$ cat src/rtl/xor_stream_checksum.sv
// xor_stream_checksum
// Framed streaming XOR checksum engine. Words arrive over a valid/ready
// handshake and are XOR-folded into a running accumulator. On the last word
// of a frame the folded checksum, its parity, the saturating word count and
// an overflow flag are captured into output registers and held until the
// downstream consumer accepts them.
module xor_stream_checksum #(
  parameter  int WIDTH     = 8,
  parameter  int MAX_WORDS = 16,
  parameter  int ODD       = 0,
  localparam int CW        = $clog2(MAX_WORDS + 1)
) (
  input  logic             clk,
  input  logic             rst,
  input  logic             in_valid,
  output logic             in_ready,
  input  logic [WIDTH-1:0] in_data,
  input  logic             in_last,
  output logic             out_valid,
  input  logic             out_ready,
  output logic [WIDTH-1:0] out_checksum,
  output logic             out_parity,
  output logic [CW-1:0]    out_count,
  output logic             out_overflow
);

  localparam logic         P_ODD     = (ODD != 0) ? 1'b1 : 1'b0;
  localparam logic [CW-1:0] P_MAX    = CW'(MAX_WORDS);
  localparam logic [CW-1:0] P_ONE    = CW'(1);

  typedef enum logic [0:0] {
    S_COLLECT = 1'b0,
    S_HOLD    = 1'b1
  } state_t;

  // Parity of a checksum word, inverted for odd-parity builds.
  function automatic logic f_parity(input logic [WIDTH-1:0] d);
    return (^d) ^ P_ODD;
  endfunction

  state_t           r_state;
  state_t           w_state_next;

  logic [WIDTH-1:0] r_acc;
  logic [CW-1:0]    r_count;
  logic             r_ovf;

  logic [WIDTH-1:0] r_out_checksum;
  logic             r_out_parity;
  logic [CW-1:0]    r_out_count;
  logic             r_out_overflow;
  logic             r_out_valid;

  logic [WIDTH-1:0] w_acc_next;
  logic [CW-1:0]    w_count_next;
  logic             w_ovf_next;
  logic [WIDTH-1:0] w_out_checksum_next;
  logic             w_out_parity_next;
  logic [CW-1:0]    w_out_count_next;
  logic             w_out_overflow_next;
  logic             w_out_valid_next;

  logic             w_accept;
  logic             w_first;
  logic             w_at_max;
  logic [WIDTH-1:0] w_fold;
  logic [CW-1:0]    w_count_upd;
  logic             w_ovf_upd;

  // in_ready depends on the state register only, never on in_valid.
  assign in_ready = (r_state == S_COLLECT);
  assign w_accept = in_valid && in_ready;

  // Fold and saturating-count values a word accepted this cycle would produce.
  always_comb begin
    w_first     = (r_count == '0);
    w_at_max    = (r_count == P_MAX);
    w_fold      = r_acc ^ in_data;
    w_count_upd = r_count;
    w_ovf_upd   = r_ovf;
    if (w_first) begin
      w_fold      = in_data;
      w_count_upd = P_ONE;
      w_ovf_upd   = 1'b0;
    end else if (w_at_max) begin
      w_count_upd = r_count;
      w_ovf_upd   = 1'b1;
    end else begin
      w_count_upd = r_count + P_ONE;
      w_ovf_upd   = r_ovf;
    end
  end

  // Next-state and next-register decode for the COLLECT/HOLD machine.
  always_comb begin
    w_state_next        = r_state;
    w_acc_next          = r_acc;
    w_count_next        = r_count;
    w_ovf_next          = r_ovf;
    w_out_checksum_next = r_out_checksum;
    w_out_parity_next   = r_out_parity;
    w_out_count_next    = r_out_count;
    w_out_overflow_next = r_out_overflow;
    w_out_valid_next    = r_out_valid;
    case (r_state)
      S_COLLECT: begin
        if (w_accept) begin
          w_acc_next   = w_fold;
          w_count_next = w_count_upd;
          w_ovf_next   = w_ovf_upd;
          if (in_last) begin
            // Final fold goes straight to the result registers.
            w_out_checksum_next = w_fold;
            w_out_parity_next   = f_parity(w_fold);
            w_out_count_next    = w_count_upd;
            w_out_overflow_next = w_ovf_upd;
            w_out_valid_next    = 1'b1;
            w_state_next        = S_HOLD;
          end else begin
            w_state_next = S_COLLECT;
          end
        end else begin
          w_state_next = S_COLLECT;
        end
      end
      S_HOLD: begin
        if (r_out_valid && out_ready) begin
          // Result consumed: start the next frame from a clean accumulator.
          w_out_valid_next = 1'b0;
          w_acc_next       = '0;
          w_count_next     = '0;
          w_ovf_next       = 1'b0;
          w_state_next     = S_COLLECT;
        end else begin
          w_state_next = S_HOLD;
        end
      end
      default: begin
        w_out_valid_next = 1'b0;
        w_acc_next       = '0;
        w_count_next     = '0;
        w_ovf_next       = 1'b0;
        w_state_next     = S_COLLECT;
      end
    endcase
  end

  // State register; reset discards any partial or pending frame.
  always_ff @(posedge clk or posedge rst) begin
    if (rst) begin
      r_state <= S_COLLECT;
    end else begin
      r_state <= w_state_next;
    end
  end

  // Accumulator, count and result registers.
  always_ff @(posedge clk or posedge rst) begin
    if (rst) begin
      r_acc          <= '0;
      r_count        <= '0;
      r_ovf          <= 1'b0;
      r_out_checksum <= '0;
      r_out_parity   <= P_ODD;
      r_out_count    <= '0;
      r_out_overflow <= 1'b0;
      r_out_valid    <= 1'b0;
    end else begin
      r_acc          <= w_acc_next;
      r_count        <= w_count_next;
      r_ovf          <= w_ovf_next;
      r_out_checksum <= w_out_checksum_next;
      r_out_parity   <= w_out_parity_next;
      r_out_count    <= w_out_count_next;
      r_out_overflow <= w_out_overflow_next;
      r_out_valid    <= w_out_valid_next;
    end
  end

  assign out_valid    = r_out_valid;
  assign out_checksum = r_out_checksum;
  assign out_parity   = r_out_parity;
  assign out_count    = r_out_count;
  assign out_overflow = r_out_overflow;

endmodule

$ cat config.mk
export PLATFORM = asap7
export DESIGN_NAME = xor_stream_checksum
export DESIGN_NICKNAME = d
export VERILOG_FILES = /design/src/rtl/xor_stream_checksum.sv
export SDC_FILE = /design/constraint.sdc
export NUM_CORES = 1
export LEC_CHECK = 0
export BUFFER_PORTS_ARGS = -buffer_cell BUFx2_ASAP7_75t_R
export CORE_ASPECT_RATIO = 0.5
export CORE_MARGIN = 1.5
export CORE_UTILIZATION = 52
export CORNER = BC
export DETAILED_ROUTE_END_ITERATION = 6
export PLACE_DENSITY = 0.83
export SYNTH_ARGS = -nofsm -noshare
export SYNTH_HDL_FRONTEND = slang
export SYNTH_SLANG_ARGS = --single-unit
$ cat constraint.sdc
# times in ps, capacitances in fF
create_clock -name clk -period 170 [get_ports clk]
set_input_delay 34 -clock clk [delete_from_list [all_inputs] [get_ports clk]]
set_output_delay 34 -clock clk [all_outputs]
set_load 1 [all_outputs]
Word-level counts from Yosys, hierarchy flattened
Index checks and enable logic that the tools add are counted.
Widths: inputs -> output; s select.

word-level totals
  flip-flop bits (word level) = 31
  output and inout port bits = 17

cells by class
  $add $sub $neg = 1
  equal/unequal tests = 4
  mux-type cells = 21
  bitwise logic cells = 2
  reductions and logical operators = 7

operators by type and width
  cell                 number
  $mux 8               3
  $mux 5               4
  $pmux 8 s2           1
  $pmux 5 s2           1
  $mux 1               9
  $reduce_xor 8->1     1
  $xor 8x8->8          1
  $ne 2x1->1 const B   3
  $pmux 1 s2           3
  $reduce_and 3->1     2
  $add 5x1->5 const B  1
  $eq 5x5->1 const B   1
  $logic_not 5->1      1
  $logic_and 1x1->1    2
  $reduce_and 2->1     1
  $not 1->1            1

Logic depth before layout (Yosys ltp)
Gate-level depths: netlist of run 1.

  word-level depth = 5
  mapped depth = 6
  gate-level depth less buffers = 5

Least setup slack after synthesis of run 1
Ideal clock, no wire load.

  path type = reg2reg
  start = register r_state
  end = register r_ovf
  arrival = 159.4 ps
  path slack = -4.3 ps
  cell stages (with the launch flop) = 6
  path buffers = 1
  period minus slack after synthesis = 174.3 ps
  cell sequence = DFFASRHQNx1 NAND2x1 OAI21x1 BUFx2 OAI21x1 AO32x1

on the way
  word-level cells in the longest chain between the ends = 4

RTL lines
  what                        RTL line  text
  start, declared             41        state_t r_state;
  start signal, assigned      153       r_state <= w_state_next;
  $not 1->1                   n/a
  $logic_and 1x1->1           72        assign w_accept = in_valid && in_ready;
  $ne 2x1->1 (no line)        n/a
  $reduce_and 2->1 (no line)  n/a
  end signal, assigned        171       r_ovf <= w_ovf_next;
  end, declared               46        logic r_ovf;

Several ways; a longest one is shown, not always the timed one.
A chain may end at the register's enable or synchronous reset.

Worst setup path in the final report of run 1
  start = register r_state
  end = register r_out_checksum[6], in the netlist out_checksum[6]

on the way
  word-level cells in the longest chain between the ends = 3

RTL lines
  what                            RTL line  text
  $not 1->1 (*)                   n/a
  $logic_and 1x1->1               72
  $reduce_and 3->1 (no line) (*)  n/a
  end signal, assigned            172       r_out_checksum <= w_out_checksum_next;
  end, declared                   48        logic [WIDTH-1:0] r_out_checksum;

Every way passes the cells marked *; elsewhere a longest branch is shown, timed or not.

==> impl_results.md, run 1 <==
- Synthesis Warnings: 1
- Number of buffers added by the clock tree synthesis step: 5
- Via count: 1853
- Part of the Yosys area used for sequential elements: 43.9%
- Via count of the first global-routing pass: 1767
- Clock latency on the worst-skew pair: 37 ps
- Hold path startpoint: out_ready
- DP HPWL: 379 um
- Critical-path maximum fanout: 18
- Worst Skew: 2.56 ps
- Bufs on Longest Clock Path: 2
- Critical Path Sink Type: flip-flop
- Max-Slew Margin vs Limit: 76.3%
- CP Cell Sequence: AND3x2 > OR2x2 > OA21x2
- First-pass GRT wire length: 841 um
- Setup TNS: 0 ps
- Area share of the leading cell type in the synthesized netlist: 43.9%
- Routed length on M3: 249 um
- Final critical-path share of the clock period: 98.8%
- Share of layout cells above drive strength 1: 43.9%
- WP data arrival: 192 ps
- Count of pins on the block boundary: 30
- Post-synthesis instance total: 180
- Y dimension of the die: 8.07 um
- Overflow left after global routing: 0
- Critical path's largest stage delay: 64 ps
- Routability-driven placement congestion ratio: 0.511
- Mean routed wirelength per cell: 1.68 um
- Initial standard-cell utilization of the core: 54.5%
- Maximum operating frequency: 5960 MHz
- Max-capacitance violation count: 0
- Overall power after layout: 411 uW
- Async set or reset register ratio after synthesis: 100%
- Synthesis-to-layout area growth: 25.0%
- Vias per Instance: 6.22
- Nets: 274
- First-pass DRT Iterations: 3
- Transition time at the pin with the least slew margin: 75.9 ps
- Final max-slew violation count: 0
- Buffer type at the clock tree root: BUFx2_ASAP7_75t_R
- Global routing usage summed across all routing layers: 6.02%
- Top cell type by total area after synthesis: DFFASRHQNx1_ASAP7_75t_R
- Total leakage power: 0.0209 uW
- DIE AREA: 106 um^2
- Synth area leaders: DFFASRHQNx1_ASAP7_75t_R (44%), XNOR2x2_ASAP7_75t_R (9.0%), OAI21x1_ASAP7_75t_R (5.2%), OA21x2_ASAP7_75t_R (5.0%), INVx1_ASAP7_75t_R (4.9%)
- Register-to-register setup slack: 2 ps
- Net switching power: 123 uW
- Die width: 13.1 um
- Start of the worst register-to-register path: r_state$_DFF_PP0_
- Fin. Hold Viols: 0
- Clock network power share: 46.7%
- Min Tclk post-route: 168 ps
- CP required: 194 ps
- Clock tree from TritonCTS: done
- Comb power frac: 13.6%
- CP Launch Point: r_state$_DFF_PP0_
- Switching power share of the total: 29.8%
- Syn Area/Cell: 0.149 um^2
- Maximum number of pins on one net before global-route repair: 32
- CORE AREA: 49.1 um^2
- Sinks on the clock net: 31
- VDD IR-drop max: 5.07 mV
- Detailed router's first-iteration violation count: 60
- Worst slack at placement: 1.01 ps
- Syn Std Cell Area: 26.8 um^2
- Final setup violating endpoints: 0
- Count of unique library cells instantiated by Yosys: 28
- Count of hold-fix buffers inserted at cts: 0
- Number of buffers added on ports: 29
- M4 routed WL: 56 um
- Sequential share of power: 39.7%
- Detailed Route WL: 502 um
- Final setup slack of the worst path: 2.08 ps
- Run status: finished, final reports clean
- Total inserted antenna cells: 0
- Number of antenna-violating nets in the routed design: 0
- Worst setup path category: flip-flop to flip-flop
- Class of the worst hold path: input port to flip-flop
- Critical-path cell with the highest stage delay: DFFASRHQNx1_ASAP7_75t_R
- Length of routed wiring on M2: 178 um
- Register clock-pin slew on the reported worst setup and hold paths: 21 ps
- Number of storage elements in the synthesis netlist: 31
- Site row count: 18
- H-tree depth reported by CTS: 2
- Post-synth top flop: DFFASRHQNx1_ASAP7_75t_R
- Internal power contribution: 289 uW
- Kind of launch point of the worst setup path: flip-flop
- DR DRC count: 0
- Final-layout fill cell count: 233
- Setup repair after global routing missed its margin: yes
- Total power density per cell area: 12300 nW/um^2
[layout make-up]
cell class	count	area [um^2]	share of cell area (%)
Sequential cell	31	11.8	35.1
Clock buffer	8	0.787	2.35
Tie cell	31	1.36	4.05
Tap cell	36	1.05	3.14
Multi-Input combinational cell	110	12.9	38.7
Inverter	30	1.31	3.92
Timing Repair Buffer	52	4.24	12.7
[metal layers]
layer  track usage, %  part of all wire [%]  up-vias
M4               1.94                    11       26
M2               13.3                    35      990
M7                  0                     0        -
M6                  0                     0        0
M3               12.1                    50      127
M1                  -                     -      710
M5               2.02                   3.4        0
[registers in the layout (all words and copies together) (netlist names)]
register	flops
out_count	5
out_overflow	1
out_valid	1
out_checksum	8
out_parity	1
r_count	5
r_acc	8
r_ovf	1
r_state	1
[worst max-delay path: cells and delay by family, from the launching register on]
kind,cells,cell delay (ps)
flip-flops,1,64
AO/OA/AOI/OAI,1,15
AND/OR/NAND/NOR,2,73
[cells in the final DEF (no fill, tap or decap), types with 3 or more instances in the layout]
cell type	n
OA21x2_ASAP7_75t_R	13
XNOR2x1_ASAP7_75t_R	7
OR2x2_ASAP7_75t_R	9
DFFASRHQNx1_ASAP7_75t_R	31
BUFx3_ASAP7_75t_R	21
INVx1_ASAP7_75t_R	30
XNOR2x2_ASAP7_75t_R	15
BUFx2_ASAP7_75t_R	35
AO32x1_ASAP7_75t_R	11
TIEHIx1_ASAP7_75t_R	31
NAND2x2_ASAP7_75t_R	3
AO21x2_ASAP7_75t_R	7
AO21x1_ASAP7_75t_R	12
NAND2x1_ASAP7_75t_R	5
OAI21x1_ASAP7_75t_R	12
[kinds of logic after synthesis]
logic type / count (synthesis) / synth area share (%)
AO/OA/AOI/OAI: 59 / 23.8
buffers and inverters: 38 / 8.01
flip-flops: 31 / 43.9
AND/OR/NAND/NOR: 27 / 9.37
XOR/XNOR: 24 / 14.8
other: 1 / 0.163
[synth_stat cells (2+ instances only)]
cell type,n
DFFASRHQNx1_ASAP7_75t_R,31
INVx1_ASAP7_75t_R,30
XNOR2x2_ASAP7_75t_R,15
AO21x1_ASAP7_75t_R,13
OA21x2_ASAP7_75t_R,13
OAI21x1_ASAP7_75t_R,12
AO32x1_ASAP7_75t_R,11
OR2x2_ASAP7_75t_R,9
NAND2x1_ASAP7_75t_R,7
XNOR2x1_ASAP7_75t_R,7
AO21x2_ASAP7_75t_R,6
BUFx2_ASAP7_75t_R,4
BUFx6f_ASAP7_75t_R,3
AND2x2_ASAP7_75t_R,2
AOI211x1_ASAP7_75t_R,2
NOR2x1_ASAP7_75t_R,2
XOR2x2_ASAP7_75t_R,2
[what timing repair did]
item                                    in CTS  in global routing
pin swaps                                    0                  9
resized for setup                            1                  1
endpoints found under the setup margin       8                 16
endpoints found under the hold margin        0                  0
setup buffers                                0                  8
[path summary, 6_finish.rpt]
check                                              endpoint  cells after the start
max in group asynchronous       out_checksum[4]$_DFFE_PP0P_                      3
worst min register to register       out_parity$_DFFE_PP0P_                      1
worst max-delay path            out_checksum[6]$_DFFE_PP0P_                      3
worst min-delay path                      r_state$_DFF_PP0_                      3
worst max register to register  out_checksum[6]$_DFFE_PP0P_                      3
min in group asynchronous          out_count[2]$_DFFE_PP0P_                      3
[metrics by stage]
step	std cells	util, %	cell area, um^2	hold slack [ps]
6_report	298	68.2	33.4	13.6
5_1_grt	298	68.2	33.4	11.6
3_3_place_gp	282	65.0	31.9	43.7
4_1_cts	290	66.6	32.7	12.4
3_5_place_dp	282	65.0	31.9	44.0
2_1_floorplan	210	-	28.1	38.5
[power by group through the flow]
| stage | Sequential (uW) | Combinational (uW) | Clock (uW) |
|---|---|---|---|
| detailed placement | 169 | 55.4 | 0 |
| global route | 163 | 59.3 | 203 |
| global placement | 169 | 55.1 | 0 |
| CTS | 163 | 55.5 | 194 |
| floorplan | 169 | 35.9 | 0 |
| finish | 163 | 56.1 | 192 |
No activity file was read; power rests on OpenSTA's default activity.
==> run 2, diff against run 1 <==
--- a/config.mk
+++ b/config.mk
@@ -5,6 +5,7 @@
 export SDC_FILE = /design/constraint.sdc
 export NUM_CORES = 1
 export LEC_CHECK = 0
+export ABC_AREA = 1
 export BUFFER_PORTS_ARGS = -buffer_cell BUFx2_ASAP7_75t_R
 export CORE_ASPECT_RATIO = 0.5
 export CORE_MARGIN = 1.5
@@ -12,6 +13,7 @@
 export CORNER = BC
 export DETAILED_ROUTE_END_ITERATION = 6
 export PLACE_DENSITY = 0.83
+export RECOVER_POWER = 50
 export SYNTH_ARGS = -nofsm -noshare
 export SYNTH_HDL_FRONTEND = slang
 export SYNTH_SLANG_ARGS = --single-unit
==> impl_results.md, run 2 <==
- Vias per Instance: 6.17 (-0.83%)
- Max-Slew Margin vs Limit: 67.2% (-9.1 points)
- Mean routed wirelength per cell: 1.64 um (-2.4%)
- Top cells by count, synth: INVx1_ASAP7_75t_R (33), DFFASRHQNx1_ASAP7_75t_R (31), NOR2x1_ASAP7_75t_R (20)
- Destination of the worst hold path: r_state$_DFF_PP0_
- First-pass DRT Iterations: 2 (-1)
- Final cell count without fillers: 306 (+2.7%)
- Routability-driven placement congestion ratio: 0.524 (+2.6%)
- First-pass GRT wire length: 811 um (-3.6%)
- Class of the worst hold path: input port to flip-flop
- Maximum operating frequency: 4650 MHz (-22%)
- Number of storage elements in the synthesis netlist: 31 (unchanged)
- DIE AREA: 105 um^2 (-1.0%)
- Post-synthesis instance total: 178 (-1.1%)
- Nets: 284 (+3.6%)
- Critical-path maximum fanout: 4 (-14)
- Async set or reset register ratio after synthesis: 100% (unchanged)
- Clock latency on the worst-skew pair: 36 ps (about the same)
- Initial standard-cell utilization of the core: 54.0% (-0.48 points)
- Fin. Hold Viols: 0 (unchanged)
- Total power density per cell area: 61200 nW/um^2 (+400%)
- Critical path's largest stage delay: 52 ps (-12 ps)
- Register clock-pin slew on the reported worst setup and hold paths: 20 ps (about the same)
- Register-to-register setup slack: -45 ps (-47 ps)
- Bufs on Longest Clock Path: 2 (unchanged)
- Final critical-path share of the clock period: 126% (+28 points)
- Count of unique library cells instantiated by Yosys: 24 (-14%)
- Start of the worst register-to-register path: r_count[2]$_DFFE_PP0P_
- Clock tree from TritonCTS: done
- VDD IR-drop max: 17.2 mV (+240%)
- Most frequent standard cell in the layout excluding fill and tap cells: BUFx2_ASAP7_75t_R
- Detailed Route WL: 503 um (+0.20%)
- Post-synth top flop: DFFASRHQNx1_ASAP7_75t_R
- Sinks on the clock net: 31 (unchanged)
- Global routing usage summed across all routing layers: 5.97% (-0.053 points)
- Critical Path Sink Type: flip-flop
- Worst slack at placement: -41.2 ps (-42.3 ps)
- Transition time at the pin with the least slew margin: 105 ps (+29.0 ps)
- DP HPWL: 356 um (-6.1%)
- Total leakage power: 0.0178 uW (-15%)
- Synth area leaders: DFFASRHQNx1_ASAP7_75t_R (45%), NOR2x1_ASAP7_75t_R (6.6%), XOR2x2_ASAP7_75t_R (6.1%), INVx1_ASAP7_75t_R (5.5%), AO21x1_ASAP7_75t_R (5.3%)
- Via count: 1887 (+1.8%)
- Count of pins on the block boundary: 30 (unchanged)
- Max-capacitance violation count: 0 (unchanged)
- Run status: finished, violations left
- Number of buffers added on ports: 29 (unchanged)
- Most common cell on crit path: XOR2x1_ASAP7_75t_R
- Buffers & Inverters on Critical Path: 1 (+1)
- Min Tclk post-route: 215 ps (+47.0 ps)
- Synthesis Warnings: 1 (unchanged)
- Y dimension of the die: 8.04 um (-0.45%)
- Detailed router's first-iteration violation count: 60 (unchanged)
- Syn Std Cell Area: 26.4 um^2 (-1.4%)
- DR DRC count: 0 (unchanged)
- Buffer type at the clock tree root: BUFx2_ASAP7_75t_R
- CP required: 192 ps (-2 ps)
- Cell count after placement: 293 (+3.9%)
- Path depth of the worst reg2reg path: 9 (+6)
- Post-route core utilization: 70.4% (+2.2 points)
- Commonest cells after routing, fill and taps aside: BUFx2_ASAP7_75t_R (36), INVx1_ASAP7_75t_R (33), DFFASRHQNx1_ASAP7_75t_R (31), TIEHIx1_ASAP7_75t_R (31), BUFx3_ASAP7_75t_R (23)
- Count of hold-fix buffers inserted at cts: 0 (unchanged)
- Failing checks: setup timing
- H-tree depth reported by CTS: 2 (unchanged)
- Worst Hold Path Cells: 3 (unchanged)
- Final-layout fill cell count: 209 (-10%)
- Total inserted antenna cells: 0 (unchanged)
- Area share of the leading cell type in the synthesized netlist: 44.6% (+0.63 points)
- Crit-path leading delay family: XOR/XNOR gates
- Cell with the most instances after synthesis: INVx1_ASAP7_75t_R
- Share of layout cells above drive strength 1: 36.7% (-7.2 points)
- Die width: 13.1 um (-0.56%)
- Site row count: 18 (unchanged)
- Worst reg2reg path endpoint: out_parity$_DFFE_PP0P_
- CP Cell Sequence: NAND2x2 > NOR2x2 > BUFx6f > NAND3x1 > NAND2x1 > XOR2x2 > XOR2x1 > XOR2x1 > AOI21x1
- Synthesis-to-layout area growth: 30.2%
- Overflow left after global routing: 0 (unchanged)
- Maximum number of pins on one net before global-route repair: 32 (unchanged)
- Setup repair after global routing missed its margin: yes
- Number of antenna-violating nets in the routed design: 0 (unchanged)
- Final setup slack of the worst path: -44.9 ps (-47.0 ps)
- Part of the Yosys area used for sequential elements: 44.6% (+0.63 points)
- Number of buffers added by the clock tree synthesis step: 5 (unchanged)
- Kind of launch point of the worst setup path: flip-flop
- Syn Area/Cell: 0.148 um^2 (-0.31%)
- Worst Skew: 2.62 ps (+0.0692 ps)
- Critical-path cell with the highest stage delay: DFFASRHQNx1_ASAP7_75t_R
- Final max-slew violation count: 0 (unchanged)
- Hold path startpoint: out_ready
- Worst setup path category: flip-flop to flip-flop
- Via count of the first global-routing pass: 1686 (-4.6%)
- Final setup violating endpoints: 8 (+8)
- Top cell type by total area after synthesis: DFFASRHQNx1_ASAP7_75t_R
- WP data arrival: 237 ps (+45 ps)
- CORE AREA: 48.8 um^2 (-0.53%)
-- run 2: cell types whose count changed in the layout (fill, tap and decap cells not counted), moves of 6 or more --
cell / before / now
XNOR2x1_ASAP7_75t_R: 7 / 0
OA21x2_ASAP7_75t_R: 13 / 0
XNOR2x2_ASAP7_75t_R: 15 / 5
AO21x2_ASAP7_75t_R: 7 / 1
AO32x1_ASAP7_75t_R: 11 / 0
NOR2x1_ASAP7_75t_R: 2 / 18
BUFx6f_ASAP7_75t_R: 2 / 8
OR2x2_ASAP7_75t_R: 9 / 0
XOR2x2_ASAP7_75t_R: 2 / 10
NAND3x1_ASAP7_75t_R: 0 / 8
-- run 2: power breakdown --
group          internal [uW]  switching, uW  total (uW)  leakage, uW
Clock                   47.2           84.8         132     0.000261
Combinational            777            660        1440       0.0140
Sequential               437           94.8         532      0.00349
-- run 2: cells by family (layout without fill, tap and decap cells) --
logic type      count (synthesis)  count (layout)  share of synthesized area, %
compound gates                 41              41                          17.4
xor+xnor                       18              18                          11.1
buf+inv                        41             102                          7.96
flops                          31              31                          44.6
other cells                     1              31                         0.166
simple gates                   46              47                          18.8
-- run 2: worst max-delay path by stage --
stage	cells past startpoint	endpoint	slack, ps	startpoint
floorplan	9	out_parity$_DFFE_PP0P_	-43	r_count[0]$_DFFE_PP0P_
global placement	8	out_parity$_DFFE_PP0P_	-37	r_count[1]$_DFFE_PP0P_
detailed placement	8	out_parity$_DFFE_PP0P_	-41	r_count[1]$_DFFE_PP0P_
CTS	9	out_parity$_DFFE_PP0P_	-40	r_count[3]$_DFFE_PP0P_
global route	9	out_parity$_DFFE_PP0P_	-49	r_count[2]$_DFFE_PP0P_
finish	9	out_parity$_DFFE_PP0P_	-45	r_count[2]$_DFFE_PP0P_
-- run 2: through the flow --
stage / hold slack [ps] / area (um^2) / setup TNS [ps] / power [uW]
3_5_place_dp: 39.0 / 32.7 / -77.9 / 1830
3_3_place_gp: 38.0 / 32.7 / -58.4 / 1810
2_1_floorplan: 37.2 / 27.7 / -42.7 / 1530
6_report: 16.1 / 34.4 / -99.7 / 2100
5_1_grt: 14.6 / 34.4 / -160 / 2180
4_1_cts: 14.9 / 33.8 / -56.6 / 2030
-- run 2: cell type report --
class,count,area (um^2),share of cell area [%]
timing repair buffer,61,5.37,15.6
clock buffer,6,0.437,1.27
tap,36,1.05,3.06
inverter,35,1.57,4.58
sequential,31,11.8,34.2
multi-input combinational,106,12.8,37.3
tie,31,1.36,3.95
-- run 2: worst reg2reg max path, stage by stage (launching register included) --
cell	delay (ps)
DFFASRHQNx1_ASAP7_75t_R	52
NAND2x2_ASAP7_75t_R	20
NOR2x2_ASAP7_75t_R	18
BUFx6f_ASAP7_75t_R	18
NAND3x1_ASAP7_75t_R	11
NAND2x1_ASAP7_75t_R	11
XOR2x2_ASAP7_75t_R	23
XOR2x1_ASAP7_75t_R	19
XOR2x1_ASAP7_75t_R	19
AOI21x1_ASAP7_75t_R	9
-- run 2: per-layer routing --
layer,track usage [%],share of wire [%],routed length [um],vias up
M7,0,0,0,-
M6,0,0,0,0
M5,2.07,4.2,21,2
M1,-,-,-,707
M4,1.96,12,58,27
M2,14.0,38,190,1012
M3,11.3,46,232,139
-- run 2: repair_timing --
| action | 4_1_cts | 5_1_grt |
|---|---|---|
| gates resized for setup | 4 | 12 |
| setup buffers | 5 | 7 |
| pin swaps | 5 | 12 |
| cloned | 1 | 0 |
| endpoints found under the setup margin | 12 | 13 |
